## config.mk

```make
export PLATFORM = ihp-sg13g2
export DESIGN_NAME = imm_extend_arbiter
export DESIGN_NICKNAME = d
export VERILOG_FILES = /design/src/rtl/imm_extend_arbiter.sv
export SDC_FILE = /design/constraint.sdc
export NUM_CORES = 1
export LEC_CHECK = 0
export BUFFER_PORTS_ARGS = -buffer_cell sg13g2_buf_2
export CAP_MARGIN = 20
export CORE_UTILIZATION = 40
export CTS_BUF_LIST = sg13g2_buf_16
export CTS_CLUSTER_DIAMETER = 200
export CTS_CLUSTER_SIZE = 4
export DETAILED_ROUTE_END_ITERATION = 8
export PLACE_DENSITY = 0.71
export SYNTH_ARGS = -nofsm -noshare
export SYNTH_HDL_FRONTEND = slang
export SYNTH_SLANG_ARGS = --single-unit
```

## constraint.sdc

```tcl
create_clock -name clk -period 1.1 [get_ports clk]
set_input_delay 0.055 -clock clk [delete_from_list [all_inputs] [get_ports clk]]
set_output_delay 0.055 -clock clk [all_outputs]
set_load 0.005 [all_outputs]
```

## src/rtl/imm_extend_arbiter.sv

```systemverilog
// ============================================================================
// Module   : imm_extend_arbiter
// Brief    : Two-requester round-robin arbiter feeding a sign/zero immediate
//            extender with a registered valid/ready result port.
// Revision : 1.0 - initial release
// ============================================================================
`default_nettype none

module imm_extend_arbiter #(
  parameter int IN_W  = 22,
  parameter int OUT_W = 32
) (
  input  logic             clk,
  input  logic             reset,
  input  logic             req0,
  input  logic [IN_W-1:0]  imm0,
  input  logic             zext0,
  output logic             ack0,
  input  logic             req1,
  input  logic [IN_W-1:0]  imm1,
  input  logic             zext1,
  output logic             ack1,
  output logic             res_valid,
  output logic [OUT_W-1:0] res_data,
  output logic             res_src,
  input  logic             res_ready,
  output logic             busy
);

  localparam logic [1:0] IDLE = 2'd0;
  localparam logic [1:0] CALC = 2'd1;
  localparam logic [1:0] RESP = 2'd2;

  logic [1:0]       state;
  logic             ptr;
  logic [IN_W-1:0]  cap_imm;
  logic             cap_zext;
  logic             cap_src;
  logic             grant;
  logic             ext_bit;
  logic [OUT_W-1:0] ext_data;

  // A lone requester wins outright; contention is settled by the pointer.
  assign grant    = (req0 && req1) ? ptr : req1;
  assign ext_bit  = ~cap_zext & cap_imm[IN_W-1];
  assign ext_data = {{(OUT_W-IN_W){ext_bit}}, cap_imm};

  always_ff @(posedge clk) begin
    if (reset) begin
      state     <= IDLE;
      ptr       <= 1'b0;
      cap_imm   <= '0;
      cap_zext  <= 1'b0;
      cap_src   <= 1'b0;
      ack0      <= 1'b0;
      ack1      <= 1'b0;
      res_valid <= 1'b0;
      res_data  <= '0;
      res_src   <= 1'b0;
      busy      <= 1'b0;
    end else begin
      ack0 <= 1'b0;
      ack1 <= 1'b0;
      case (state)
        IDLE: begin
          if (req0 || req1) begin
            cap_imm  <= grant ? imm1 : imm0;
            cap_zext <= grant ? zext1 : zext0;
            cap_src  <= grant;
            ack0     <= ~grant;
            ack1     <= grant;
            busy     <= 1'b1;
            state    <= CALC;
          end
        end
        CALC: begin
          res_data  <= ext_data;
          res_src   <= cap_src;
          res_valid <= 1'b1;
          state     <= RESP;
        end
        RESP: begin
          // Round-robin hand-off happens only once the consumer takes the result.
          if (res_ready) begin
            res_valid <= 1'b0;
            busy      <= 1'b0;
            ptr       <= ~res_src;
            state     <= IDLE;
          end
        end
        default: begin
          res_valid <= 1'b0;
          busy      <= 1'b0;
          state     <= IDLE;
        end
      endcase
    end
  end

endmodule

`default_nettype wire

```

# After elaboration in Yosys (flattened, before gate mapping)
# Cells that the tools add are included.
[word_totals]
elab_cells = 41
output_inout_bits = 37
register_bits = 55
inputBits = 51
[op_classes]
muxes = 10
n_eq_ne = 4
bitwise_logic = 7
reduce_logical = 9
[ops]
columns = ["cell", "count"]
rows = [
  ["two-way mux 22 bit", 1],
  ["AND reduction 2 bit", 4],
  ["NOT 1 bit", 6],
  ["case mux 1 bit (3 select lines)", 2],
  ["case mux 2 bit (3 select lines)", 1],
  ["two-way mux 1 bit", 4],
  ["two-way mux 2 bit", 2],
  ["!= test 2 bit (second input constant)", 2],
  ["AND reduction 3 bit", 1],
  ["OR reduction 3 bit", 1],
  ["== test 2 x 1 -> 1 bit (second input constant)", 1],
  ["== test 2 bit (second input constant)", 1],
  ["zero test 2 bit", 1],
  ["AND 1 bit", 1],
  ["logical AND 1 bit", 1],
  ["logical OR 1 bit", 1],
]

# Longest topological paths before layout
# Gate-level depths: netlist of the first run.
[depth]
ltp_word = 3
depth_mapped = 6
depth_no_buf = 3

# Worst setup path after synthesis of the first run
# No wires, ideal clock.
[synth_timing]
path_type = "register -> register"
start = "reg state[0]"
end = "reg cap_imm[12]"
path_stages_with_launch = 6
setup_time_ns = 0.139
n_path_buf = 2
t_arrival_ns = 0.687
synth_period_minus_slack_ns = 0.825
path_slack_ns = 0.275
required_ns = 0.961
path_cell_list = "dfrbpq_1 > or2_1 > buf_4 > buf_4 > a221oi_1 > a221oi_1"
[synth_between]
elab_chain_len = 2
[synth_rtl]
columns = ["item", "line_no", "rtl"]
rows = [
  ["from (decl)", "34", "logic [1:0] state;"],
  ["from (signal assigned)", "50", "state <= IDLE;"],
  ["from (signal assigned)", "73", "state <= CALC;"],
  ["from (signal assigned)", "80", "state <= RESP;"],
  ["zero test 2 bit", "64", "case (state)"],
  ["AND reduction 2 bit (no source line)", "-", ""],
  ["to (signal assigned)", "67", "cap_imm <= grant ? imm1 : imm0;"],
  ["to (decl)", "36", "logic [IN_W-1:0] cap_imm;"],
]
# Every way passes these cells.
# A chain may end at the register's enable or synchronous reset.

# Worst setup path after layout of the first run
[layout_timing]
start = "reg ptr"
end = "reg cap_imm[3]"
[layout_between]
elab_chain_len = 2
[layout_rtl]
columns = ["item", "line_no", "rtl"]
rows = [
  ["from (decl)", "35", "logic ptr;"],
  ["from (signal assigned)", "87", "ptr <= ~res_src;"],
  ["two-way mux 1 bit", "44", "assign grant = (req0 && req1) ? ptr : req1;"],
  ["two-way mux 22 bit", "67", ""],
]
# Every way passes these cells.

==> metrics, run 1 <==
# Taps=0; Die ar.=0.0223 mm²; via count=2597; cell count after placement=461; drc violations=0; Clock Tree Root=buf_16; status=finished clean; Global Route Metal2 Usage=19.3%; Compound-Gate Fraction of Synth Area=22.0%; first-pass GRT wire length=17800 µm; CTS HTree Levels=3; worst-path cell chain=nand2b_2 > buf_1 > a221oi_1 > a221oi_1; Avg Synthesized Cell Area=16.6 µm²; Clock Power Share=33.4%; Die Y=149 µm; synthesized flop and latch total=55; Non-Filler Instances=471; Final ANT Viol Nets=0; Total GRT Usage=7.29%; GR peak layer=Metal2; startpoint types=register; max-slew violation count=0; crit path DAT=1040 ps; core area=0.0125 mm²; Logic pwr share=10.4%; max-fanout violation count=0; antenna cell count=0; Slowest cell on crit path=a221oi_1; Final WS setup=88.7 ps; Simple-Gate Fraction of Synth Area=14.5%; clock latency on the worst-skew pair=160 ps; Area Growth Syn to Fin=28.6%; TritonRoute pass-1 iters=4; Synth Instances=314; worst vdd ir=0.0134 V; CP Max Fanout=8; cell internal pwr=4.34 mW; Final Critical Period=1010 ps; XOR/XNOR Fraction of Synth Area=0%; pre-CTS setup slack=34.1 ps; deepest clock path buffer count=2; Worst Hold Depth=3; sw frac=17.7%; PortBufs=87; CTS buffer count=9; Cell Pwr Density=786 mW/mm²; R2R depth=4; largest net degree at the start of global routing=9; max incr delay on CP=200 ps; DR vias/cell=5.51; Net Sw Power=0.933 mW; Reg power frac=56.3%; Layout Skew=3.20 ps; Crit Path Category=register to register; Fill cells=750; Hold Crit Class=input port to register; global route total overflow=0; endpoints failing hold=0; Sink Count=55; GRT Metal3 Usage=10.8%; final setup violation count=0; Detailed Route WL=11500 µm; CTS tree=done; sequential share of the synthesized area=51.6%; setup bufs post-CTS=0; Worst-path clk slew=20 ps; vias in the first global route=2723; distinct cell type count after synthesis=24; fraction of layout instances using a drive strength above 1=24.2%; design area=0.00671 mm²; fmax=989 MHz; Layout Nets=523; number of hold-repair buffers added at the cts stage=0; cell mode on critical path=a221oi_1; worst slew pin tran=219 ps; RSZ-0062 raised after global routing=false; P_leak=387 nW; Worst slew margin=91.3%; setup TNS=0 ps; CP required=1130 ps; Post-Syn Area=0.00522 mm²; die width=149 µm; DP Area=0.00629 mm²; Ports=88; Avg WL per Cell=24.4 µm; Synth Warn #=1; Metal4 Use GR=0%; fin crit share=91.9%; Max-cap violations=0; antenna violations before repair=0; Initial Utilization=41.9%; Site Rows=29; largest family of logic cells by synthesized area=compound AO/OA/AOI/OAI gates; DPL Wire Length=9200 µm; final RePlAce weighted congestion=0.518; DR iter-0 viols=218; post-synthesis mux area share=0%; Worst setup EP type=register
## power by group through the flow
stage / Sequential (mW) / Clock [mW] / Combinational [mW]
after global placement: 2.98 / 0 / 0.528
after floorplan: 2.97 / 0 / 0.375
final: 2.97 / 1.76 / 0.547
after CTS: 2.97 / 1.78 / 0.543
after global routing: 2.98 / 1.85 / 0.619
after detailed placement: 2.99 / 0 / 0.536
## cell usage in the layout, fill, tap and decap left out
cell / instances
a21oi_1: 27
nor2_2: 2
and2_1: 23
nor3_1: 2
buf_16: 9
or2_1: 1
tiehi: 55
buf_1: 38
nand3b_1: 1
a221oi_1: 46
o21ai_1: 26
nand3_1: 2
or2_2: 1
dfrbpq_1: 54
inv_1: 25
nor4_1: 1
nor2b_2: 2
buf_2: 96
nor2_1: 3
dfrbpq_2: 1
nand2b_2: 1
nor2b_1: 1
inv_2: 2
nand2b_1: 3
nand2_1: 49
## stage by stage
step                      utilization (%)  hold WS [ps]  total power [mW]
after floorplan                         -           173              3.35
after global placement               50.4           243              3.51
after detailed placement             50.4           246              3.52
final                                53.8          79.2              5.27
after global routing                 53.8          73.0              5.45
after CTS                            53.7          63.9              5.29
## worst max-delay path: cells and delay by family, from the launching register on
kind / cells / cell delay [ps]
AO/OA/AOI/OAI: 2 / 320
flip-flops: 1 / 190
AND/OR/NAND/NOR: 1 / 180
buffers and inverters: 1 / 180
## path summary, 6_finish.rpt
check	slack, ps	from	endpoint
worst max-delay path	90	ptr$_SDFFE_PP0P_	cap_imm[3]$_SDFFE_PP0P_
worst max register to register	90	ptr$_SDFFE_PP0P_	cap_imm[3]$_SDFFE_PP0P_
worst min register to register	290	cap_imm[2]$_SDFFE_PP0P_	res_data[2]$_SDFFE_PP0P_
worst min-delay path	80	imm0[15]	cap_imm[15]$_SDFFE_PP0P_
## Yosys cell counts
cell      number  area [µm²]
inv_2          2        14.5
a21oi_1       27         245
nor3_1         2        18.1
buf_8          6         142
buf_1         16         116
a221oi_1      46         668
nor2b_1        1        9.07
nor4_1         1        10.9
nand3_1        2        18.1
or2_1          2        18.1
buf_4          7         102
and2_1        23         209
nand2b_2       1        14.5
nand2b_1       3        27.2
nor2_1         4        29.0
nand2_1       49         356
dfrbpq_1      55        2690
buf_2         12         109
nor2b_2        2        25.4
inv_1         24         131
o21ai_1       26         236
tiehi          1        7.26
nor2_2         1        10.9
nand3b_1       1        12.7
## sequential cells by signal, indices dropped and copies added (netlist names)
signal     cells
ptr            1
res_src        1
res_valid      1
busy           1
ack0           1
state          2
cap_imm       22
res_data      23
cap_src        1
ack1           1
cap_zext       1
## cells by family after synthesis
family                 count (synthesis)
AO/OA/AOI/OAI                         99
AND/OR/NAND/NOR                       92
buffers and inverters                 67
flip-flops                            55
other                                  1
## layer usage
layer / wire, µm / part of all wire, %
Metal5: 0 / 0
Metal4: 371 / 3.2
Metal3: 4910 / 43
Metal2: 6230 / 54
## final cells by class
class	count	area [µm²]	share of cell area (%)
inverters	26	145	2.16
flip-flops and latches	55	2700	40.2
tie cells	55	399	5.95
clock buffers	9	408	6.08
repair buffers	134	1150	17.1
clock inverters	1	5.44	0.0811
multi-input cells	191	1910	28.5
## repair_timing
item,CTS,global route
resized for setup,1,6
setup endpoints to repair,1,14
endpoints found under the hold margin,0,0
cloned,0,0
Power figures use the tool's default switching activity.
==> run 2: changes to the inputs <==
- CORE_ASPECT_RATIO: not set -> 0.9
- CORE_MARGIN: not set -> 25
==> run 2 against run 1 <==
- clock power is essentially flat
- utilization shrank 0.42 points
- fmax shrank 2.6%
- power grew 0.11%
- sequential power is essentially flat
- final cell count grew 0.21%
- combinational power grew 3.8%
- setup slack lost 27 ps
- routed wire length grew 6.1%
- first-iteration DRC count shrank 23%
- largest cell class unchanged
- global-route usage shrank 1.0 points
- register-to-register slack lost 30 ps
==> metrics, run 2 (same netlist as run 1, synthesis figures left out) <==
status=finished clean; Largest regs=res_data (23), cap_imm (22), state (2); Clock Tree Root=buf_16; setup bufs post-CTS=0 (unchanged); most frequent cells in the layout=94 x buf_2, 55 x dfrbpq_1, 55 x tiehi; clock latency on the worst-skew pair=160 ps (about the same); Avg WL per Cell=25.9 µm (+5.9%); cell count after placement=462 (+0.22%); Total GRT Usage=6.24% (-1.0 points); global route total overflow=0 (unchanged); Area Growth Syn to Fin=29.4%; setup TNS=0 ps (unchanged); core area=0.0127 mm² (+1.4%); wire length on Metal3=5090 µm (+3.5%); post-CTS resize count=0 (-1); Worst-path clk slew=20 ps (about the same); CTS HTree Levels=3 (unchanged); TritonRoute pass-1 iters=4 (unchanged); die width=170 µm (+14%); Site Rows=28 (-3.4%); number of hold-repair buffers added at the cts stage=0 (unchanged); Reg power frac=56.2% (about the same); CP required=1110 ps (-20 ps); wire length on Metal4=473 µm (+27%); Worst setup EP type=register; R2R depth=5 (+1); Final Critical Period=1040 ps (+27.2 ps); CTS tree=done; Metal2 WL=6650 µm (+6.8%); CP Max Fanout=8 (unchanged); endpoints failing hold=0 (unchanged); Cell Pwr Density=781 mW/mm² (-0.54%); drc violations=0 (unchanged); uppermost routed layer=Metal5; max-slew violation count=0 (unchanged); Layout Skew=3.26 ps (+0.0576 ps); Ports=88 (unchanged); final setup violation count=0 (unchanged); worst slew pin tran=204 ps (-15.3 ps); fmax=963 MHz (-2.6%); Sink Count=55 (unchanged); Crit Path Category=register to register; fraction of layout instances using a drive strength above 1=24.4% (+0.16 points); P_leak=405 nW (+4.6%); largest net degree at the start of global routing=9 (unchanged); Max-cap violations=0 (unchanged); Die Y=158 µm (+6.1%); total chip power=5.28 mW (+0.11%); cell internal pwr=4.35 mW (+0.31%); DPL Wire Length=10000 µm (+9.1%); sw frac=17.5% (-0.17 points); Hold Crit Class=input port to register; Layout Nets=524 (+0.19%); PortBufs=87 (unchanged); Final ANT Viol Nets=0 (unchanged); startpoint types=register; most common cell after layout, fill and taps aside=buf_2; max reg flops=23 (unchanged); deepest clock path buffer count=2 (unchanged); Net Sw Power=0.925 mW (-0.86%); DR vias/cell=5.51 (about the same); DR iter-0 viols=168 (-23%); Logic pwr share=10.7% (+0.3 points); via count=2602 (+0.19%); Non-Filler Instances=472 (+0.21%); RSZ-0062 raised after global routing=false; antenna cell count=0 (unchanged); antenna violations before repair=0 (unchanged); vias in the first global route=2677 (-1.7%); max-fanout violation count=0 (unchanged); Worst Hold Depth=2 (-1); CTS buffer count=9 (unchanged); first-pass GRT wire length=18200 µm (+2.7%); crit path DAT=1050 ps (about the same); worst vdd ir=0.0147 V (+10%); # Taps=0 (unchanged); Die ar.=0.0270 mm² (+21%); Fill cells=738 (-1.6%); Initial Utilization=41.3% (-0.59 points); Clock Power Share=33.0% (-0.4 points); Reg with most FFs=res_data; final RePlAce weighted congestion=0.535 (+3.2%); Detailed Route WL=12200 µm (+6.1%); Worst slew margin=91.9% (+0.61 points); fin crit share=94.4% (+2.5 points)
-- run 2: cell count changes in the layout (fill, tap and decap cells not counted), sizes merged --
cell / delta
buf: +1
-- run 2: cell type report --
cell class	count	area [µm²]	share of cell area [%]
Tie cell	55	399	5.91
Sequential cell	55	2690	39.9
Multi-Input combinational cell	191	1910	28.2
Clock buffer	9	408	6.04
Timing Repair Buffer	135	1200	17.7
Inverter	26	145	2.15
Clock inverter	1	5.44	0.0806
-- run 2: power by group through the flow --
stage	combinational, mW	clock (mW)	sequential [mW]
2_1_floorplan	0.375	0	2.97
3_3_place_gp	0.550	0	2.98
3_5_place_dp	0.562	0	2.99
4_1_cts	0.564	1.77	2.97
5_1_grt	0.638	1.84	2.98
6_report	0.568	1.74	2.97
-- run 2: critical path: stages, from the launching register on --
cell,delay [ps]
dfrbpq_1,220
nor2_1,110
nand2b_1,100
buf_2,120
buf_2,130
a221oi_1,190
-- run 2: per-layer routing --
| layer | GRT usage, % | up-vias |
|---|---|---|
| Metal2 | 16.6 | 1119 |
| Metal4 | 0 | 3 |
| Metal1 | - | 1399 |
| Metal3 | 9.30 | 81 |
| Metal5 | 0 | - |
-- run 2: path summary, 6_finish.rpt --
path,startpoint,end,slack (ps)
worst max-delay path,state[0]$_SDFFE_PP0P_,cap_imm[6]$_SDFFE_PP0P_,60
worst min-delay path,reset,busy$_SDFFE_PP0P_,60
worst max register to register,state[0]$_SDFFE_PP0P_,cap_imm[6]$_SDFFE_PP0P_,60
worst min register to register,cap_imm[0]$_SDFFE_PP0P_,res_data[0]$_SDFFE_PP0P_,290
-- run 2: stage by stage --
stage                     setup slack, ps  cell area (µm²)  util [%]  hold WS (ps)
after CTS                            54.0             6750      53.4          48.0
final                                61.5             6760      53.4          56.7
after global routing                 1.92             6760      53.4          45.7
after detailed placement             65.2             6340      50.1           229
after global placement                134             6340      50.1           229
after floorplan                       275             5610         -           173
==> run 3: changes to the inputs <==
- PLACE_DENSITY: 0.71 -> not set
- SETUP_SLACK_MARGIN: not set -> 0.5
- SKIP_LAST_GASP: not set -> 1
==> run 3 against run 2 <==
- worst hold slack improved by 22 ps
- flip-flop and latch count stayed put
- sequential share of layout area shrank 5.4 points
- sequential power hardly changed
- clock-buffer cell count unchanged
- design area is 16% higher
- global-route usage increased by 0.44 points
- fmax grew 13%
- combinational power rose by 50%
- critical endpoint is now cap_imm[0]$_SDFFE_PP0P_
- largest power group unchanged
- highest routed layer unchanged
==> metrics, run 3 (same netlist as run 1, synthesis figures left out) <==
antenna cell count=0 (unchanged); clock latency on the worst-skew pair=160 ps (about the same); Final Critical Period=917 ps (-122 ps); # Taps=0 (unchanged); fmax=1090 MHz (+13%); Worst setup EP type=register; TritonRoute pass-1 iters=4 (unchanged); CP required=1110 ps (about the same); fraction of layout instances using a drive strength above 1=38.9% (+15 points); crit path DAT=930 ps (-120 ps); Sink Count=55 (unchanged); Crit Path Category=register to register; Largest regs=res_data (23), cap_imm (22), state (2); worst slew pin tran=222 ps (+18.4 ps); antenna violations before repair=0 (unchanged); CTS HTree Levels=3 (unchanged); CP Max Fanout=8 (unchanged); core area=0.0127 mm² (unchanged); startpoint types=register; Area Growth Syn to Fin=49.9%; Worst slew margin=91.1% (-0.73 points); cell internal pwr=4.58 mW (+5.1%); Net Sw Power=1.04 mW (+13%); wire length on Metal4=489 µm (+3.4%); first-pass GRT wire length=19700 µm (+7.7%); global route total overflow=0 (unchanged); Reg with most FFs=res_data; Ports=88 (unchanged); Logic pwr share=15.2% (+4.5 points); DPL Wire Length=10200 µm (+1.4%); endpoints failing hold=0 (unchanged); Worst Hold Depth=3 (+1); Site Rows=28 (unchanged); CTS tree=done; Metal2 WL=7080 µm (+6.5%); final setup violation count=0 (unchanged); pre-CTS setup slack=123 ps (+57.7 ps); R2R depth=5 (unchanged); most frequent cells in the layout=93 x buf_2, 55 x tiehi, 51 x dfrbpq_1; largest net degree at the start of global routing=9 (unchanged); sw frac=18.6% (+1.0 points); setup TNS=0 ps (unchanged); Final ANT Viol Nets=0 (unchanged); DR iter-0 viols=138 (-18%); Clock Tree Root=buf_16; register area=0.00270 mm² (+0.27%); drc violations=0 (unchanged); max-slew violation count=0 (unchanged); Layout Nets=558 (+6.5%); Clock Power Share=31.8% (-1.2 points); Cell Pwr Density=718 mW/mm² (-8.1%); Total GRT Usage=6.68% (+0.44 points); RSZ-0062 raised after global routing=true; PortBufs=87 (unchanged); Die ar.=0.0270 mm² (unchanged); vias in the first global route=2866 (+7.1%); Die Y=158 µm (unchanged); area of the multi-input gates=0.00215 mm² (+12%); deepest clock path buffer count=2 (unchanged); total chip power=5.62 mW (+6.5%); die width=170 µm (unchanged); most common cell after layout, fill and taps aside=buf_2; Avg WL per Cell=26.2 µm (+1.3%); Fill cells=668 (-9.5%); wire length on Metal3=5830 µm (+15%); status=finished clean; Reg power frac=53.0% (-3.2 points); hold_ws=78.7 ps (+22.0 ps); worst vdd ir=0.00800 V (-46%); P_leak=362 nW (-11%); Worst-path clk slew=20 ps (about the same); Layout Skew=2.97 ps (-0.288 ps); via count=2807 (+7.9%); fin crit share=83.4% (-11 points); Detailed Route WL=13400 µm (+9.7%); max reg flops=23 (unchanged); Initial Utilization=41.3% (unchanged); Final WS setup=183 ps (+122 ps); Max-cap violations=0 (unchanged); CTS buffer count=9 (unchanged); final RePlAce weighted congestion=0.540 (+0.94%); max-fanout violation count=0 (unchanged); Hold Crit Class=input port to register; DR vias/cell=5.49 (-0.35%)
-- run 3: cell count changes in the layout (fill, tap and decap cells not counted), moves of 2 or more --
| cell | before | now |
|---|---|---|
| a21oi_1 | 27 | 11 |
| a21oi_2 | 0 | 16 |
| buf_1 | 36 | 43 |
| buf_16 | 9 | 13 |
| buf_8 | 1 | 26 |
| dfrbpq_1 | 55 | 51 |
| dfrbpq_2 | 0 | 4 |
| inv_1 | 25 | 30 |
| nand2_1 | 49 | 18 |
| nand2_2 | 0 | 31 |
| nor2_1 | 4 | 2 |
| nor2_2 | 1 | 3 |
| nor3_1 | 2 | 0 |
| nor3_2 | 0 | 2 |
-- run 3: power groups by stage --
stage	clock network [mW]	registers [mW]	logic (mW)
2_1_floorplan	0	2.99	0.435
3_3_place_gp	0	3.00	0.577
3_5_place_dp	0	3.00	0.589
4_1_cts	1.82	2.98	0.810
5_1_grt	1.89	2.99	0.931
6_report	1.79	2.98	0.854
-- run 3: through the flow --
| step | util [%] | instances | cell area [µm²] |
|---|---|---|---|
| after floorplan | - | 368 | 5840 |
| after global placement | 51.3 | 464 | 6490 |
| after detailed placement | 51.3 | 464 | 6490 |
| after CTS | 61.0 | 500 | 7710 |
| after global routing | 61.9 | 511 | 7830 |
| final | 61.9 | 511 | 7830 |
-- run 3: critical path, cell delays in order (launching register included) --
cell,delay (ps)
dfrbpq_2,200
nor2_2,90
nand2b_1,120
buf_2,120
buf_8,90
a221oi_1,150
-- run 3: worst paths after layout --
check,start,to,slack [ps]
hold / removal,imm0[3],cap_imm[3]$_SDFFE_PP0P_,80
hold reg to reg,res_data[7]$_SDFFE_PP0P_,res_data[7]$_SDFFE_PP0P_,290
setup / recovery,state[0]$_SDFFE_PP0P_,cap_imm[0]$_SDFFE_PP0P_,180
setup reg to reg,state[0]$_SDFFE_PP0P_,cap_imm[0]$_SDFFE_PP0P_,180
-- run 3: layer usage --
layer / GRT usage (%) / vias to the layer above / part of all wire [%]
Metal5: 0 / - / 0.045
Metal4: 0.241 / 2 / 3.6
Metal3: 10.4 / 79 / 43
Metal2: 17.0 / 1260 / 53
Metal1: - / 1466 / -
-- run 3: area by class of cell --
type	count	share of cell area [%]
multi-input combinational	191	27.4
sequential	55	34.5
tie	55	5.10
inverter	26	1.85
clock inverter	6	0.417
clock buffer	9	5.22
timing repair buffer	169	25.5
-- run 3: what timing repair did --
| item | 4_1_cts | 5_1_grt |
|---|---|---|
| endpoints found under the setup margin | 62 | 65 |
| setup buffers | 21 | 11 |
| hold buffers | 0 | 0 |
| cloned | 0 | 0 |
| resized for setup | 81 | 8 |
| pin swaps | 24 | 19 |
